## src/rtl/div_unit.sv

```systemverilog
// Iterative radix-2 restoring divider for RV32M DIV/DIVU/REM/REMU, one quotient bit per cycle.
// Optional build macro DIV_EARLY_OUT_EN: divide-by-zero and signed overflow skip the CALC phase.
module div_unit #(
  parameter int DATA_WIDTH = 32
) (
  input  logic                  clk,
  input  logic                  rst_n,
  input  logic                  start,
  input  logic                  kill,
  input  logic [1:0]            op,
  input  logic [DATA_WIDTH-1:0] a,
  input  logic [DATA_WIDTH-1:0] b,
  output logic                  busy,
  output logic                  valid,
  output logic [DATA_WIDTH-1:0] result
);

  localparam int W  = DATA_WIDTH;
  localparam int CW = $clog2(W);

  localparam logic [1:0] OP_DIV = 2'b00;
  localparam logic [1:0] OP_REM = 2'b10;

  localparam logic [W-1:0] MIN_NEG = {1'b1, {(W-1){1'b0}}};

  typedef enum logic [1:0] {
    S_IDLE,
    S_CALC,
    S_DONE
  } state_t;

  state_t         state_q, state_d;
  logic [CW-1:0]  cnt_q, cnt_d;
  logic [1:0]     op_q, op_d;
  logic           a_neg_q, a_neg_d;
  logic           b_neg_q, b_neg_d;
  logic           div0_q, div0_d;
  logic           ovf_q, ovf_d;
  logic [W-1:0]   a_raw_q, a_raw_d;
  logic [W-1:0]   quo_q, quo_d;
  logic [W-1:0]   rem_q, rem_d;
  logic [W-1:0]   dvs_q, dvs_d;
  logic [W-1:0]   result_q, result_d;
  logic           valid_q, valid_d;

  logic           signed_op;
  logic [W-1:0]   a_mag, b_mag;
  logic           div0_in, ovf_in;
  logic [W:0]     rem_shift, rem_diff;
  logic           ge;
  logic [W-1:0]   q_fix, r_fix, final_res;

  always_comb begin
    signed_op = ~op[0];
    a_mag     = (signed_op && a[W-1]) ? -a : a;
    b_mag     = (signed_op && b[W-1]) ? -b : b;
    div0_in   = (b == '0);
    ovf_in    = signed_op && (a == MIN_NEG) && (b == '1);

    // The extra top bit keeps divisors >= 2^(W-1) from losing the partial remainder MSB.
    rem_shift = {rem_q, quo_q[W-1]};
    rem_diff  = rem_shift - {1'b0, dvs_q};
    ge        = (rem_shift >= {1'b0, dvs_q});

    q_fix = ((op_q == OP_DIV) && (a_neg_q ^ b_neg_q)) ? -quo_q : quo_q;
    r_fix = ((op_q == OP_REM) && a_neg_q) ? -rem_q : rem_q;
    if (!op_q[1]) begin
      final_res = div0_q ? '1 : (ovf_q ? MIN_NEG : q_fix);
    end else begin
      final_res = div0_q ? a_raw_q : (ovf_q ? '0 : r_fix);
    end
  end

  always_comb begin
    state_d  = state_q;
    cnt_d    = cnt_q;
    op_d     = op_q;
    a_neg_d  = a_neg_q;
    b_neg_d  = b_neg_q;
    div0_d   = div0_q;
    ovf_d    = ovf_q;
    a_raw_d  = a_raw_q;
    quo_d    = quo_q;
    rem_d    = rem_q;
    dvs_d    = dvs_q;
    result_d = result_q;
    valid_d  = 1'b0;

    case (state_q)
      S_IDLE: begin
        if (start && !kill) begin
          op_d    = op;
          a_neg_d = signed_op & a[W-1];
          b_neg_d = signed_op & b[W-1];
          div0_d  = div0_in;
          ovf_d   = ovf_in;
          a_raw_d = a;
          quo_d   = a_mag;
          dvs_d   = b_mag;
          rem_d   = '0;
          cnt_d   = '0;
`ifdef DIV_EARLY_OUT_EN
          state_d = (div0_in || ovf_in) ? S_DONE : S_CALC;
`else
          state_d = S_CALC;
`endif
        end
      end
      S_CALC: begin
        quo_d = {quo_q[W-2:0], ge};
        rem_d = ge ? rem_diff[W-1:0] : rem_shift[W-1:0];
        cnt_d = cnt_q + 1'b1;
        if (cnt_q == CW'(W-1)) begin
          state_d = S_DONE;
        end
      end
      S_DONE: begin
        result_d = final_res;
        valid_d  = 1'b1;
        state_d  = S_IDLE;
      end
      default: state_d = S_IDLE;
    endcase

    // Flush wins over everything, including a completing DONE.
    if (kill) begin
      state_d  = S_IDLE;
      valid_d  = 1'b0;
      result_d = result_q;
    end
  end

  always_ff @(posedge clk or negedge rst_n) begin
    if (!rst_n) begin
      state_q  <= S_IDLE;
      cnt_q    <= '0;
      op_q     <= '0;
      a_neg_q  <= 1'b0;
      b_neg_q  <= 1'b0;
      div0_q   <= 1'b0;
      ovf_q    <= 1'b0;
      a_raw_q  <= '0;
      quo_q    <= '0;
      rem_q    <= '0;
      dvs_q    <= '0;
      result_q <= '0;
      valid_q  <= 1'b0;
    end else begin
      state_q  <= state_d;
      cnt_q    <= cnt_d;
      op_q     <= op_d;
      a_neg_q  <= a_neg_d;
      b_neg_q  <= b_neg_d;
      div0_q   <= div0_d;
      ovf_q    <= ovf_d;
      a_raw_q  <= a_raw_d;
      quo_q    <= quo_d;
      rem_q    <= rem_d;
      dvs_q    <= dvs_d;
      result_q <= result_d;
      valid_q  <= valid_d;
    end
  end

  // valid is registered one edge after DONE, so busy covers that cycle as well.
  assign busy   = (state_q != S_IDLE) || valid_q;
  assign valid  = valid_q;
  assign result = result_q;

endmodule

```

## config.mk

```make
export PLATFORM = ihp-sg13g2
export DESIGN_NAME = div_unit
export DESIGN_NICKNAME = d
export VERILOG_FILES = /design/src/rtl/div_unit.sv
export SDC_FILE = /design/constraint.sdc
export NUM_CORES = 1
export LEC_CHECK = 0
export BUFFER_PORTS_ARGS = -buffer_cell sg13g2_buf_2
export CAP_MARGIN = 20
export CORE_MARGIN = 20
export CORE_UTILIZATION = 35
export CTS_CLUSTER_SIZE = 6
export DETAILED_ROUTE_END_ITERATION = 10
export SETUP_SLACK_MARGIN = 0.5
export SLEW_MARGIN = 25
export SYNTH_ARGS = -nofsm -noshare
export SYNTH_HDL_FRONTEND = slang
export SYNTH_SLANG_ARGS = --single-unit
```

## constraint.sdc

```tcl
create_clock -name clk -period 2.6 [get_ports clk]
set_input_delay 0.13 -clock clk [delete_from_list [all_inputs] [get_ports clk]]
set_output_delay 0.13 -clock clk [all_outputs]
set_load 0.03 [all_outputs]
```

# Yosys cells after proc, flatten, opt, wreduce, memory -nomap -nowiden
# Index checks and enable logic that the tools add are counted.
[totals] regBits=174 out_inout_bits=34 elab_cells=74
[classes] n_lt_le_gt_ge=1 addsub=6 eq_ne=9 reduce_logical=18 n_mux=22 n_bitwise=5
[op_table] cell="32-bit 2-to-1 mux" n=12
[op_table] cell="32-bit negation" n=4
[op_table] cell="32-bit one-hot mux with 2 select lines" n=2
[op_table] cell="32-bit equality test, second input constant" n=2
[op_table] cell="33-bit by 32-bit >= comparator with 1-bit output" n=1
[op_table] cell="32-bit logical NOT" n=1
[op_table] cell="32-bit subtractor" n=1
[op_table] cell="5-bit one-hot mux with 2 select lines" n=1
[op_table] cell="2-bit AND reduction" n=4
[op_table] cell="1-bit logical AND" n=7
[op_table] cell="2-bit 2-to-1 mux" n=3
[op_table] cell="3-bit inequality test, second input constant" n=2
[op_table] cell="5-bit by 1-bit adder with 5-bit output, second input constant" n=1
[op_table] cell="5-bit equality test, second input constant" n=1
[op_table] cell="5-bit 2-to-1 mux" n=1
[op_table] cell="2-bit equality test, second input constant" n=2
[op_table] cell="2-bit logical NOT" n=2
[op_table] cell="2-bit one-hot mux with 2 select lines" n=1
[op_table] cell="2-bit nonzero test" n=2
[op_table] cell="1-bit bitwise AND" n=2
[op_table] cell="2-bit by 1-bit equality test with 1-bit output, second input constant" n=1
[op_table] cell="1-bit 2-to-1 mux" n=2
[op_table] cell="2-bit inequality test, second input constant" n=1
[op_table] cell="1-bit inverter" n=2
[op_table] cell="3 further kinds" n=3

# Longest topological paths before layout
# Gate-level depths: netlist of the first run.
[logic_depth] ltp_word=6 depth_mapped=17

# Least setup slack after synthesis of the first run
# Ideal clock, no wire load.
[synth_path] path_type="reg-to-reg" from="reg quo_q[31]" to="reg rem_q[22]" slack_ns=0.539 required_ns=2.481 synth_period_minus_slack_ns=2.061 setup_time_ns=0.119 t_arrival_ns=1.942 stages_incl_launch_ff=17 n_path_buf=5 path_cell_list="dfrbpq_1 -> buf_8 -> nand2b_1 -> a221oi_1 -> a22oi_1 -> a22oi_1 -> buf_4 -> a221oi_1 -> nand3_1 -> a221oi_1 -> or3_1 -> a221oi_1 -> buf_4 -> buf_16 -> buf_16 -> or4_1 -> nand3_1"
[synth_between] elab_chain_len=3
[synth_lines] element="start, declared" line_no="40" rtl="logic [W-1:0] quo_q, quo_d;"
[synth_lines] element="start signal, assigned" line_no="157" rtl="quo_q <= quo_d;"
[synth_lines] element="32-bit subtractor / 33-bit by 32-bit >= comparator with 1-bit output (equally long branches)" line_no="62, 63"
[synth_lines] element="32-bit 2-to-1 mux (*)" line_no="111" rtl="rem_d = ge ? rem_diff[W-1:0] : rem_shift[W-1:0];"
[synth_lines] element="32-bit one-hot mux with 2 select lines (*)" line_no="89" rtl="case (state_q)"
[synth_lines] element="end signal, assigned" line_no="158" rtl="rem_q <= rem_d;"
[synth_lines] element="end, declared" line_no="41" rtl="logic [W-1:0] rem_q, rem_d;"
# Mark *: on every way between the ends. The rest lies on a longest branch, timed or not.
# A chain may end at the register's enable or synchronous reset.

# Worst setup path in the final report of the first run
[layout_path] from="reg rem_q[3]" to="reg rem_q[31]"
[layout_between] elab_chain_len=3
[layout_lines] element="32-bit subtractor / 33-bit by 32-bit >= comparator with 1-bit output (equally long branches)" line_no="62, 63"
[layout_lines] element="32-bit 2-to-1 mux (*)" line_no="111"
[layout_lines] element="32-bit one-hot mux with 2 select lines (*)" line_no="89"
# Marks and branches as above.

==> reports/qor.csv, run 1 <==
metric,value,unit
type of the worst setup path,flip-flop to flip-flop,
sequential share of the synthesized area,38.9,%
H-tree depth,5,
fin nets,1900,
Netlist cell types,38,
vias in the first global route,11612,
Worst VDD drop,0.0137,V
initial antenna violation count,0,
Slew headroom,77.5,%
most frequent CP cell,buf_1,
"CTS clk-pin slew, worst paths",0.03,ns
CP max FO,3,
Worst Max-Slew Pin Slew,0.564,ns
Clock Latency Late Sink,0.38,ns
first-pass GRT wire length,80800,µm
Slew Limit Fails,0,
critical path cell sequence,nor2b_2 > o21ai_1 > nand3_1 > a22oi_1 > a221oi_1 > buf_2 > nand3_1 > a221oi_1 > buf_1 > buf_1 > buf_1 > buf_1 > buf_1 > nor3_2 > a21oi_2 > xnor2_1 > a22oi_1 > o21ai_1,
max-fanout violation count,1,
fin worst setup slack,0.373,ns
static leakage,2340,nW
skew final,0.0133,ns
post-synthesis net count,1580,
synthesized area,21900,µm²
min cycle time layout,2.23,ns
HP Class,input port to flip-flop,
total grt overflow,0,
status,finished with violations,
Max-Cap Viols,0,
# port buffers,103,
chip height,290,µm
"commonest cells after routing, fill and taps aside","o21ai_1 (216), buf_1 (216), nand2_1 (166)",
First-pass DRT Iterations,5,
Clock Tree Buf Depth,3,
DRT antenna net count,0,
Place WS,0.215,ns
Syn. warnings,1,
RSZ-0062 raised after global routing,yes,
slowest CP cell,a221oi_1,
Filler cells,3788,
final instance area,26400,µm²
initial DRC count,683,
Area Overhead vs Synth,20.4,%
num tapcells,0,
WP data required,2.84,ns
Slowest Stage Delay on Critical Path,0.23,ns
fraction of layout cells with a size suffix above 1,14.6,%
fmax,0.449,GHz
CTS tree,done,
Main synth FF type,dfrbpq_1,
Cells after Synth,1510,
utilization after layout,42.9,%
Finish-stage setup viols,0,
TNS Setup,0,ns
nature of the critical path endpoint,flip-flop,
CTS Root Cell,buf_8,
WL Metal2,25400,µm
CP bufs+invs,6,
"CP delay by family, top",compound AO/OA/AOI/OAI gates,
largest net degree at the start of global routing,17,
routed vias/inst,6.37,
drt drc,0,
final hold viol count,0,
Metal4 WL,2200,µm
initial core utilization,35.7,%
Post-Place Cells,1646,
Placement Cell Area,22800,µm²
Critical Path Source Type,flip-flop,
total chip power,12.2,mW
Ant. Diodes,0,
Final period util,85.7,%
violated checks,max-fanout violations,
IO Pins,104,
RePlAce Congestion,0.520,
Fin Hold WS,0.0195,ns
All-Layer GR Usage,8.16,%
Core Box Area,61400,µm²
Arrival @ worst endpoint,2.47,ns
DR WL/cell,29.3,µm
fin cells,1842,
Metal3 WL,26300,µm
hpwl dp,41200,µm
chip width,290,µm
Avg Inst Size Synth,14.5,µm²
row cnt,65,
clk sinks,174,
flip-flop and latch count after synthesis,174,
WL final,53900,µm
total die area,84200,µm²
Pwr Density,461,nW/µm²
CTS Buf Count,49,
detailed-route via count,11738,
flip-flops by register name, indices dropped and copies added, names as in the netlist:
signal	count
a_raw_q	32
div0_q	1
dvs_q	32
ovf_q	1
quo_q	32
result	32
valid	1
b_neg_q	1
op_q	2
cnt_q	5
a_neg_q	1
state_q	2
rem_q	32
Yosys cell counts (35+ instances only):
cell	number	share of area, %
dfrbpq_1	174	39
a22oi_1	45	2.2
nand2_1	167	5.5
buf_1	104	3.4
nor2_1	131	4.3
a221oi_1	36	2.4
xnor2_1	119	7.9
nor3_1	46	1.9
o21ai_1	216	8.9
a21oi_1	63	2.6
inv_1	58	1.4
nand2b_1	35	1.4
xor2_1	61	4.0
kinds of logic (layout without fill, tap and decap cells):
| group | count (synthesis) | after routing | synth area share (%) |
|---|---|---|---|
| buffers and inverters | 192 | 524 | 7.19 |
| and+or+nand+nor | 551 | 551 | 22.0 |
| muxes | 31 | 31 | 2.57 |
| DFF | 174 | 174 | 38.9 |
| xor gates and xnor gates | 180 | 180 | 11.9 |
| AOI/OAI and AO/OA | 382 | 382 | 17.5 |
per-layer routing:
metal / part of all wire (%) / vias up / GRT usage [%]
Metal5: 0.024 / - / 0
Metal4: 4.1 / 2 / 0.188
Metal3: 49 / 342 / 14.4
Metal2: 47 / 5430 / 18.4
Metal1: - / 5964 / -
what timing repair did:
item                                   in CTS  in global routing
gates resized for setup                    37                 63
pin swaps                                  21                 56
endpoints found under the hold margin      58                  3
hold buffers                               53                  3
setup endpoints to repair                  41                 50
setup buffers                              45                 32
power by group:
part           internal, mW  total, mW  switching (mW)
Combinational          2.07       4.53            2.45
Sequential             4.44       4.88           0.439
Clock                  1.84       2.77           0.927
path summary, 6_finish.rpt:
| kind | from | endpoint | slack (ns) | cells past startpoint |
|---|---|---|---|---|
| worst max register to register | rem_q[3] | rem_q[31] | 0.37 | 18 |
| max in group asynchronous | rst_n | cnt_q[4] | 1.67 | 4 |
| min in group asynchronous | rst_n | dvs_q[9] | 0.24 | 2 |
| worst min register to register | result[8] | result[8] | 0.28 | 2 |
| worst max-delay path | rem_q[3] | rem_q[31] | 0.37 | 18 |
| worst min-delay path | b[24] | dvs_q[24] | 0.02 | 3 |
worst min-delay path, stage by stage:
cell and delay (ns):
buf_2 0.07, xor2_1 0.10, o21ai_1 0.06
layout make-up:
cell class	instances	area, µm²	area share, %
clock buffer	49	1500	5.70
clock inverter	14	76.2	0.289
inverter	58	321	1.22
multi-input combinational	1144	12100	45.7
sequential	174	8550	32.4
timing repair buffer	403	3870	14.7
Power figures use the tool's default switching activity.
==> run 2: changes to the inputs <==
- CELL_PAD_IN_SITES_DETAIL_PLACEMENT: default -> 0
- CELL_PAD_IN_SITES_GLOBAL_PLACEMENT: default -> 1
- PLACE_DENSITY_LB_ADDON: default -> 0.1
- clock period: 2.6 -> 2.5 ns (I/O delays scaled with it)
==> run 2 against run 1 <==
Compared with the run above:
- the flow still finishes with violations (max-fanout violations)
- flip-flop and latch count is the same
- die area unchanged
- combinational power increased by 2%
- critical path depth is 2 lower
- count of clock-buffer cells in the layout unchanged
==> reports/qor.csv, run 2 (synthesized netlist as in run 1, its figures left out) <==
metric,value,unit,change
RePlAce Congestion,0.504,,-3.2%
Critical Path Source Type,flip-flop,,
max-fanout violation count,1,,unchanged
DRT antenna net count,0,,unchanged
Max-Cap Viols,0,,unchanged
H-tree depth,5,,unchanged
total grt overflow,0,,unchanged
clk sinks,174,,unchanged
largest net degree at the start of global routing,17,,unchanged
vias in the first global route,11614,,+0.017%
WL final,55200,µm,+2.4%
status,finished with violations,,
WL Metal2,27800,µm,+9.6%
first-pass GRT wire length,82600,µm,+2.2%
IO Pins,104,,unchanged
type of the worst setup path,flip-flop to flip-flop,,
violated checks,max-fanout violations,,
initial DRC count,553,,-19%
chip height,290,µm,unchanged
CTS Buf Count,49,,unchanged
skew final,0.0109,ns,-0.00241 ns
CP max FO,8,,+5
TNS Setup,0,ns,unchanged
fin nets,1903,,+0.16%
Filler cells,3915,,+3.4%
Fin Hold WS,0.0257,ns,+0.00622 ns
HP Class,input port to flip-flop,,
Clock Latency Late Sink,0.38,ns,about the same
drt drc,0,,unchanged
max layer used,Metal4,,
Clock Tree Buf Depth,3,,unchanged
num tapcells,0,,unchanged
chip width,290,µm,unchanged
Worst Max-Slew Pin Slew,0.635,ns,+0.0714 ns
min cycle time layout,2.20,ns,-0.0261 ns
Metal4 WL,687,µm,-69%
"commonest cells after routing, fill and taps aside","o21ai_1 (216), buf_1 (212), nand2_1 (166)",,
Slew headroom,74.7,%,-2.8 points
final hold viol count,0,,unchanged
routed vias/inst,6.11,,-4.0%
DR WL/cell,29.9,µm,+2.2%
Final period util,88.1,%,+2.4 points
row cnt,65,,unchanged
CTS tree,done,,
Slew Limit Fails,0,,unchanged
nature of the critical path endpoint,flip-flop,,
initial core utilization,35.7,%,unchanged
Finish-stage setup viols,0,,unchanged
# port buffers,103,,unchanged
Worst VDD drop,0.0251,V,+84%
hpwl dp,43700,µm,+6.1%
Ant. Diodes,0,,unchanged
Pwr Density,478,nW/µm²,+3.5%
total die area,84200,µm²,unchanged
CTS Root Cell,buf_8,,
All-Layer GR Usage,8.47,%,+0.31 points
static leakage,2320,nW,-0.93%
fmax,0.454,GHz,+1.2%
Core Box Area,61400,µm²,unchanged
RSZ-0062 raised after global routing,yes,,
"commonest non-fill, non-tap cell in the layout",o21ai_1,,
fraction of layout cells with a size suffix above 1,14.4,%,-0.19 points
"CTS clk-pin slew, worst paths",0.03,ns,about the same
Metal3 WL,26700,µm,+1.4%
initial antenna violation count,0,,unchanged
detailed-route via count,11282,,-3.9%
First-pass DRT Iterations,5,,unchanged
Arrival @ worst endpoint,2.44,ns,-0.03 ns
WP data required,2.74,ns,-0.10 ns
Area Overhead vs Synth,20.3,%,about the same
[run 2: repair_timing]
action / CTS / global route
hold buffers: 60 / 0
setup buffers: 17 / 32
setup endpoints to repair: 48 / 64
pin swaps: 25 / 45
hold endpoints to repair: 85 / 0
resized for setup: 43 / 28
[run 2: final timing paths]
kind | depth (start not counted) | startpoint | slack [ns] | endpoint
max in group asynchronous | 5 | rst_n | 1.62 | a_raw_q[7]
setup / recovery | 16 | dvs_q[7] | 0.30 | rem_q[28]
hold reg to reg | 2 | result[13] | 0.28 | result[13]
min in group asynchronous | 2 | rst_n | 0.14 | a_raw_q[29]
hold / removal | 2 | b[0] | 0.03 | dvs_q[0]
setup reg to reg | 16 | dvs_q[7] | 0.30 | rem_q[28]
[run 2: routing by layer]
metal | up-vias | track usage (%)
Metal1 | 5946 | -
Metal2 | 5221 | 19.4
Metal3 | 115 | 14.9
Metal4 | 0 | 0
Metal5 | - | 0
[run 2: final cells by class]
type | count | area, µm² | share of cell area (%)
Clock inverter | 14 | 76.2 | 0.289
Inverter | 58 | 319 | 1.21
Sequential cell | 174 | 8550 | 32.4
Multi-Input combinational cell | 1144 | 12000 | 45.6
Clock buffer | 49 | 1500 | 5.71
Timing Repair Buffer | 406 | 3890 | 14.8
[run 2: critical path: stages, from the launching register on]
cell      delay [ns]
dfrbpq_2        0.22
nand2b_1        0.09
a21oi_1         0.08
o21ai_1         0.20
and4_1          0.19
a221oi_1        0.08
buf_2           0.11
nand3_1         0.04
buf_2           0.10
a221oi_1        0.09
or3_1           0.17
a221oi_1        0.14
buf_2           0.13
buf_4           0.13
nand3b_1        0.08
a21o_1          0.11
nand4_1         0.11
[run 2: report_power, final]
part           switching [mW]  internal (mW)
registers               0.438           4.62
clock network           0.990           1.92
logic                    2.51           2.12
total                    3.94           8.66
[run 2: through the flow]
stage | setup slack, ns | util (%) | std cells | power (mW) | cell area [µm²]
2_1_floorplan | 0.442 | - | 1510 | 8.17 | 22000
3_3_place_gp | 0.122 | 37.6 | 1673 | 9.17 | 23100
3_5_place_dp | 0.118 | 37.6 | 1673 | 9.17 | 23100
4_1_cts | 0.319 | 42.3 | 1813 | 12.5 | 26000
5_1_grt | 0.155 | 42.9 | 1845 | 13.3 | 26400
6_report | 0.299 | 42.9 | 1845 | 12.6 | 26400
==> run 3: changes to the inputs <==
- BUFFER_PORTS_ARGS: -buffer_cell sg13g2_buf_2 -> default
- CTS_BUF_LIST: default -> sg13g2_buf_2 sg13g2_buf_4 sg13g2_buf_8
- CTS_CLUSTER_SIZE: 6 -> 5
- DONT_BUFFER_PORTS: default -> 1
==> run 3 against run 2 <==
Compared with the run above:
- the run ends with negative hold slack, max-fanout violations unresolved
- fmax fell by 6.9%
- routed wire length rose by 4.4%
- largest cell class unchanged
- register-to-register slack lost 0.16 ns
- via count is 0.79% lower
- highest routed layer unchanged
==> reports/qor.csv, run 3 (synthesized netlist as in run 1, its figures left out) <==
metric,value,unit,change
status,finished with violations,,
violated checks,"negative hold slack, max-fanout violations",,
RSZ-0062 raised after global routing,yes,,
Filler cells,3918,,+0.077%
Max-Cap Viols,0,,unchanged
WL Metal2,28900,µm,+4.0%
Arrival @ worst endpoint,2.54,ns,+0.10 ns
total chip power,12.0,mW,-4.9%
nature of the critical path endpoint,flip-flop,,
type of the worst setup path,flip-flop to flip-flop,,
DR WL/cell,32.8,µm,+9.8%
Metal3 WL,27600,µm,+3.5%
Core Box Area,61400,µm²,unchanged
WP data required,2.67,ns,-0.07 ns
skew final,0.0104,ns,-0.000547 ns
Final period util,94.5,%,+6.5 points
Slew headroom,79.2,%,+4.5 points
H-tree depth,5,,unchanged
Metal4 WL,1080,µm,+57%
total die area,84200,µm²,unchanged
CP max FO,2,,-6
max-fanout violation count,1,,unchanged
fraction of layout cells with a size suffix above 1,9.98,%,-4.4 points
Clock Latency Late Sink,0.32,ns,-0.06 ns
final hold viol count,84,,+84
Worst VDD drop,0.00758,V,-70%
min cycle time layout,2.36,ns,+0.162 ns
detailed-route via count,11193,,-0.79%
drt drc,0,,unchanged
"CTS clk-pin slew, worst paths",0.03,ns,about the same
chip width,290,µm,unchanged
slowest CP cell,dfrbpq_1,,
Placement Cell Area,22000,µm²,-5.0%
largest net degree at the start of global routing,175,,+158
"commonest non-fill, non-tap cell in the layout",o21ai_1,,
clk sinks,174,,unchanged
All-Layer GR Usage,8.81,%,+0.34 points
most frequent CP cell,buf_2,,
utilization after layout,41.1,%,-1.8 points
fin worst setup slack,0.137,ns,-0.162 ns
Fin Hold WS,-0.0524,ns,-0.0782 ns
# port buffers,0,,-100%
First-pass DRT Iterations,5,,unchanged
first-pass GRT wire length,84900,µm,+2.9%
Finish-stage setup viols,0,,unchanged
chip height,290,µm,unchanged
WL final,57600,µm,+4.4%
IO Pins,104,,unchanged
DRT antenna net count,0,,unchanged
num tapcells,0,,unchanged
vias in the first global route,11457,,-1.4%
TNS Setup,0,ns,unchanged
CTS tree,done,,
Area Overhead vs Synth,15.2,%,
routed vias/inst,6.38,,+4.4%
Clock Tree Buf Depth,3,,unchanged
fin nets,1812,,-4.8%
"commonest cells after routing, fill and taps aside","o21ai_1 (216), buf_1 (208), nand2_1 (165)",,
initial core utilization,35.7,%,unchanged
Slew Limit Fails,0,,unchanged
initial antenna violation count,0,,unchanged
Place WS,0.0978,ns,-0.0204 ns
total grt overflow,0,,unchanged
row cnt,65,,unchanged
Critical Path Source Type,flip-flop,,
Worst Max-Slew Pin Slew,0.521,ns,-0.114 ns
final instance area,25300,µm²,-4.2%
static leakage,2380,nW,+2.6%
Slowest Stage Delay on Critical Path,0.17,ns,-0.05 ns
RePlAce Congestion,0.501,,-0.58%
CTS Buf Count,49,,unchanged
fmax,0.423,GHz,-6.9%
Ant. Diodes,0,,unchanged
initial DRC count,493,,-11%
Pwr Density,474,nW/µm²,-0.74%
CTS Root Cell,buf_8,,
HP Class,input port to async pin,,
hpwl dp,42200,µm,-3.5%
-- run 3: worst max-delay path: cells and delay by family, from the launching register on --
family	cells	cell delay (ns)
AND/OR/NAND/NOR	6	0.53
AO/OA/AOI/OAI	2	0.11
flip-flops	1	0.17
buffers and inverters	20	1.41
-- run 3: final timing paths --
path / from / end / slack, ns / depth (start not counted)
worst max register to register: dvs_q[17] / rem_q[23] / 0.14 / 28
max in group asynchronous: rst_n / dvs_q[11] / 2.45 / 0
worst max-delay path: dvs_q[17] / rem_q[23] / 0.14 / 28
min in group clk: a[1] / quo_q[1] / 0.02 / 2
worst min register to register: a_raw_q[17] / a_raw_q[17] / 0.30 / 2
worst min-delay path: rst_n / result[25] / -0.05 / 0
-- run 3: repair_timing --
action                                 CTS  global route
endpoints found under the hold margin   94             0
setup buffers                           55            31
gates resized for setup                 40            47
setup endpoints to repair               51            63
hold buffers                            66             0
pin swaps                               28            34
-- run 3: power by group --
group,switching [mW],internal [mW]
Combinational,2.45,2.10
Clock,0.913,1.45
Sequential,0.439,4.62
Total,3.80,8.17
-- run 3: stage by stage --
stage                     std cells  hold slack, ns
after floorplan                1510           0.184
after global placement         1539           0.194
after global routing           1754        0.000721
final                          1754         -0.0524
after detailed placement       1539           0.194
after CTS                      1723         0.00289
-- run 3: area by class of cell --
type / instances / area, µm² / area share (%)
clock buffers: 49 / 1160 / 4.58
clock inverters: 14 / 76.2 / 0.302
inverters: 58 / 318 / 1.26
multi-input cells: 1144 / 12000 / 47.6
flip-flops and latches: 174 / 8560 / 33.9
repair buffers: 315 / 3120 / 12.4
-- run 3: routing by layer --
layer / GRT usage, % / part of all wire [%] / vias up
Metal1: - / - / 5773
Metal2: 20.3 / 50 / 5243
Metal3: 15.4 / 48 / 177
Metal4: 0 / 1.9 / 0
Metal5: 0 / 0 / -
